## src/rtl/pipeline_stall_controller.sv

```systemverilog
// Stall/flush sequencer for the 5-stage pipeline.
// Merges load-use, MDU-occupancy and taken-branch hazards into the PC / IF-ID
// write enables, the ID-EX bubble, the IF-ID flush and the MDU launch pulse.
// It also keeps a saturating count of the cycles spent inserting bubbles.
module pipeline_stall_controller #(
   parameter int MDU_LATENCY = 4,   // busy cycles after mdu_start, legal 2..15
   parameter int CNT_W       = 16   // width of the stall_cycles counter
) (
   input  logic             clk,
   input  logic             reset,
   input  logic             id_ex_mem_read,
   input  logic [4:0]       id_ex_rt,
   input  logic [4:0]       if_id_rs,
   input  logic [4:0]       if_id_rt,
   input  logic             if_id_uses_rt,
   input  logic             if_id_is_mdu,
   input  logic             if_id_reads_hilo,
   input  logic             branch_taken,
   output logic             pc_write,
   output logic             if_id_write,
   output logic             id_ex_bubble,
   output logic             if_id_flush,
   output logic             mdu_start,
   output logic             mdu_busy,
   output logic [CNT_W-1:0] stall_cycles
);

   typedef enum logic [0:0] {
      IDLE     = 1'b0,
      MDU_BUSY = 1'b1
   } state_t;

   // Counter reload value: the counter runs MDU_LATENCY-1 down to 0, so the
   // busy state spans exactly MDU_LATENCY cycles.
   localparam logic [3:0]       MDU_LOAD = 4'(MDU_LATENCY - 1);
   localparam logic [CNT_W-1:0] CNT_MAX  = '1;

   state_t     state, state_next;
   logic [3:0] mdu_cnt, mdu_cnt_next;

   logic rs_match;
   logic rt_match;
   logic load_use;
   logic hilo_hz;

   // Register $zero is never a real load destination, so it never raises a hazard.
   assign rs_match = (id_ex_rt == if_id_rs);
   assign rt_match = if_id_uses_rt & (id_ex_rt == if_id_rt);
   assign load_use = id_ex_mem_read & (id_ex_rt != 5'd0) & (rs_match | rt_match);

   // A second MDU op or a HI/LO read must wait while the unit is still working.
   assign hilo_hz  = (state == MDU_BUSY) & (if_id_is_mdu | if_id_reads_hilo);

   // Prioritised hazard resolution plus next-state logic for the MDU tracker.
   always_comb begin
      pc_write     = 1'b0;
      if_id_write  = 1'b0;
      id_ex_bubble = 1'b0;
      if_id_flush  = 1'b0;
      mdu_start    = 1'b0;
      state_next   = state;
      mdu_cnt_next = mdu_cnt;

      if (reset) begin
         // Everything held low; registers are cleared on this edge.
      end else if (branch_taken) begin
         // The ID instruction is on the wrong path: squash it and never let
         // it launch the MDU.
         pc_write    = 1'b1;
         if_id_write = 1'b1;
         if_id_flush = 1'b1;
      end else if (load_use || hilo_hz) begin
         id_ex_bubble = 1'b1;
      end else begin
         pc_write    = 1'b1;
         if_id_write = 1'b1;
         mdu_start   = if_id_is_mdu & (state == IDLE);
      end

      // The in-flight MDU op is older than any branch or stall, so it keeps
      // counting regardless of what the front end is doing.
      case (state)
         IDLE: begin
            if (mdu_start) begin
               state_next   = MDU_BUSY;
               mdu_cnt_next = MDU_LOAD;
            end
         end
         MDU_BUSY: begin
            if (mdu_cnt == 4'd0) begin
               state_next = IDLE;
            end else begin
               mdu_cnt_next = mdu_cnt - 4'd1;
            end
         end
         default: begin
            state_next   = IDLE;
            mdu_cnt_next = 4'd0;
         end
      endcase
   end

   // State, MDU counter, registered busy flag and saturating stall counter.
   always_ff @(posedge clk) begin
      if (reset) begin
         state        <= IDLE;
         mdu_cnt      <= 4'd0;
         mdu_busy     <= 1'b0;
         stall_cycles <= '0;
      end else begin
         state    <= state_next;
         mdu_cnt  <= mdu_cnt_next;
         mdu_busy <= (state_next == MDU_BUSY);
         if (id_ex_bubble && (stall_cycles != CNT_MAX)) begin
            stall_cycles <= stall_cycles + 1'b1;
         end
      end
   end

endmodule

```

## config.mk

```make
export PLATFORM = ihp-sg13g2
export DESIGN_NAME = pipeline_stall_controller
export DESIGN_NICKNAME = d
export VERILOG_FILES = /design/src/rtl/pipeline_stall_controller.sv
export SDC_FILE = /design/constraint.sdc
export NUM_CORES = 1
export LEC_CHECK = 0
export ABC_AREA = 1
export ABC_CLOCK_PERIOD_IN_PS = 1540
export BUFFER_PORTS_ARGS = -buffer_cell sg13g2_buf_2
export CAP_MARGIN = 5
export CORE_AREA = 20 20 91 94
export CTS_CLUSTER_SIZE = 4
export DETAILED_ROUTE_END_ITERATION = 16
export DIE_AREA = 0 0 111 114
export PLACE_DENSITY_LB_ADDON = 0.1
export SYNTH_ARGS = -nofsm -noshare
export SYNTH_HDL_FRONTEND = slang
export SYNTH_SLANG_ARGS = --single-unit
```

## constraint.sdc

```tcl
create_clock -name clk -period 1.54 [get_ports clk]
set_input_delay 0.077 -clock clk [delete_from_list [all_inputs] [get_ports clk]]
set_output_delay 0.077 -clock clk [all_outputs]
set_load 0.005 [all_outputs]
```

==> summary.md <==
| Metric | Value |
|---|---|
| Routability cong. | 0.498 |
| Peak supply drop | 6.27 mV |
| Clock Skew | 0.00364 ns |
| R2R cell count | 12 |
| Fin. max-slew vios | 0 |
| Routed wire per std cell | 18.4 um |
| Die W | 111 um |
| Root Driver | buf_4 |
| Initial antenna violation count | 0 |
| Share of cells above drive strength 1 | 0.301 |
| Port-buffer cells | 43 |
| Setup TNS | 0 ns |
| Core region area | 0.00480 mm2 |
| Skew-Pair Late Insertion Delay | 0.19 ns |
| Yosys warns | 1 |
| Row count | 18 |
| Maximum fanout along the worst path | 5 |
| Die area | 0.0127 mm2 |
| Nets@finish | 290 |
| Critical Path AT | 1.58 ns |
| N_taps | 0 |
| Power per Cell Area | 333 mW/mm2 |
| Pin count of the biggest net entering global routing | 9 |
| Leakage | 109 nW |
| Hold buffer count at CTS | 0 |
| Iter 0 DRT Violations | 45 |
| Total GRT Usage | 0.0543 |
| Synth top area share | 0.425 |
| Average size of a mapped cell | 13.5 um2 |
| I/O Pins | 44 |
| Largest family of logic cells by synthesized area | simple AND/OR/NAND/NOR gates |
| Final Non-Filler Cells | 269 |
| Drt pass-1 iters | 4 |
| H-tree level count | 2 |
| Synthesized flop and latch total | 21 |
| First-pass GRT wire length | 7.52 mm |
| Setup Crit Path Kind | reg -> reg |
| Mux cell area share after synthesis | 0 |
| Synthesized instance count | 180 |
| Mapped Area | 0.00242 mm2 |
| Slew HR | 0.914 |
| CTS buffer count | 5 |
| Register area share after synthesis | 0.425 |
| Slew @ Worst Pin | 0.216 ns |
| Hold Path Cell Cnt | 4 |
| Post-synthesis xor/xnor area fraction | 0.0659 |
| Run status | complete, no violations |
| Via density per instance | 4.88 |
| Critical path launch point type | register |
| Post-Place Cells | 251 |
| Final hold violation count | 0 |
| Endpoints failing setup | 0 |
| Final wirelength | 4.94 mm |
| Drt drc | 0 |
| Core Util, Final | 0.678 |
| Vias | 1312 |
| Crit path time final | 1.52 ns |
| CP Capture Type | register |
| TritonCTS clock tree | done |
| Max_cap viols | 0 |
| Fin crit share | 0.986 |
| # diodes | 0 |
| Total gr overflow | 0 |
| Clock Sinks | 21 |
| Post-detail-place hpwl | 3.88 mm |
| Area growth syn-to-layout | 34.4% |
| Vias in the first global route | 1237 |
| Leading area contributor after synthesis | dfrbpq_1 |
| Clk buf depth | 2 |
| Die Y | 114 um |
| Synth area leaders | dfrbpq_1 (42%), nand2_1 (9.6%), a21oi_1 (6.4%), inv_1 (5.8%), nor2_1 (5.1%) |
| Synth cell types | 24 |
| CP required | 1.60 ns |
| Antenna-violating nets left | 0 |
| Max Freq | 658 MHz |
| Fillers | 270 |
| Synthesized-area fraction occupied by and/or/nand/nor cells | 0.313 |
| Compound-Gate Fraction of Synth Area | 0.0981 |
| Initial Util | 0.505 |
| Worst-path clk slew | 0.04 ns |
| Max-fanout violation count | 0 |
| HP Class | in -> reg |
| Unrepaired setup endpoints after global routing | true |
## final timing paths
kind | from | to | slack (ns)
setup reg to reg | stall_cycles[1] | stall_cycles[11] | 0.02
setup / recovery | stall_cycles[1] | stall_cycles[11] | 0.02
hold / removal | reset | stall_cycles[15] | 0.19
hold reg to reg | mdu_cnt[3] | mdu_cnt[3] | 0.29
## power breakdown
group | internal [mW] | total, mW | switching, mW
clock network | 0.125 | 0.251 | 0.125
logic | 0.0393 | 0.0849 | 0.0456
registers | 0.744 | 0.747 | 0.00332
total | 0.909 | 1.08 | 0.174
## routing by layer
layer | track usage | vias up | wire (um)
Metal2 | 0.146 | 552 | 2820
Metal5 | 0 | - | 3
Metal4 | 0 | 2 | 47
Metal3 | 0.0809 | 10 | 2070
Metal1 | - | 748 | -
## synth_stat cells
| cell type | number |
|---|---|
| xor2_1 | 5 |
| inv_2 | 2 |
| nand4_1 | 2 |
| o21ai_1 | 8 |
| dfrbpq_1 | 21 |
| nor3_1 | 7 |
| and3_1 | 2 |
| nor4_1 | 1 |
| nand3_1 | 12 |
| buf_1 | 2 |
| nor2_1 | 17 |
| nand2b_1 | 2 |
| tiehi | 1 |
| a21oi_1 | 17 |
| nand2_1 | 32 |
| and2_1 | 1 |
| inv_1 | 26 |
| xnor2_1 | 6 |
| a22oi_1 | 1 |
| buf_16 | 1 |
| nor3_2 | 3 |
| nor2b_1 | 7 |
| nand2_2 | 3 |
| buf_4 | 1 |
## worst max-delay path, cell delays in order, from the launching register on
cell      delay (ns)
dfrbpq_2        0.20
nand2_2         0.07
nor3_2          0.11
nand4_1         0.17
nor3_2          0.15
nand3_1         0.14
nor3_2          0.12
nand3_1         0.09
buf_4           0.10
nand2_2         0.06
buf_8           0.09
nand2_2         0.05
a21oi_2         0.06
## stage by stage
stage / setup WS (ns) / hold WS (ns) / area (um2) / total power [mW]
after floorplan: 0.122 / 0.136 / 2570 / 0.799
after CTS: 0.00746 / 0.196 / 3110 / 1.09
after detailed placement: 0.0000452 / 0.282 / 2970 / 0.837
after global routing: -0.0988 / 0.202 / 3260 / 1.12
after global placement: 0.0707 / 0.281 / 2970 / 0.836
final: 0.0208 / 0.192 / 3260 / 1.08
## layout make-up
class / instances / area, um2 / area share
Tie cell: 21 / 152 / 0.0468
Inverter: 28 / 156 / 0.0479
Sequential cell: 21 / 1030 / 0.317
Multi-Input combinational cell: 126 / 1230 / 0.378
Timing Repair Buffer: 65 / 593 / 0.182
Clock inverter: 3 / 16.3 / 0.00502
Clock buffer: 5 / 72.6 / 0.0223
## sequential cells by signal (all words and copies together) (netlist names)
register / flops
stall_cycles: 16
mdu_cnt: 4
state: 1
## cells by family (layout without fill, tap and decap cells)
kind of cell | after synthesis | in the layout
other | 1 | 21
buffers and inverters | 32 | 101
and+or+nand+nor | 89 | 89
DFF | 21 | 21
AOI/OAI and AO/OA | 26 | 26
xor gates and xnor gates | 11 | 11
## what timing repair did
| action | in CTS | in global routing |
|---|---|---|
| pin swaps | 1 | 9 |
| setup buffers | 4 | 7 |
| setup endpoints to repair | 2 | 16 |
| gates resized for setup | 2 | 23 |
## layout by cell type, fill, tap and decap left out, types with 5 or more instances in the layout
master / instances
tiehi: 21
a21oi_1: 13
buf_1: 17
nor3_1: 6
nand3_1: 12
o21ai_1: 8
dfrbpq_1: 19
nand2_2: 13
nand2_1: 22
inv_1: 29
xor2_1: 5
xnor2_1: 6
buf_4: 6
buf_2: 45
nor2_1: 17
Note: power is estimated with default switching activity, not from simulation.
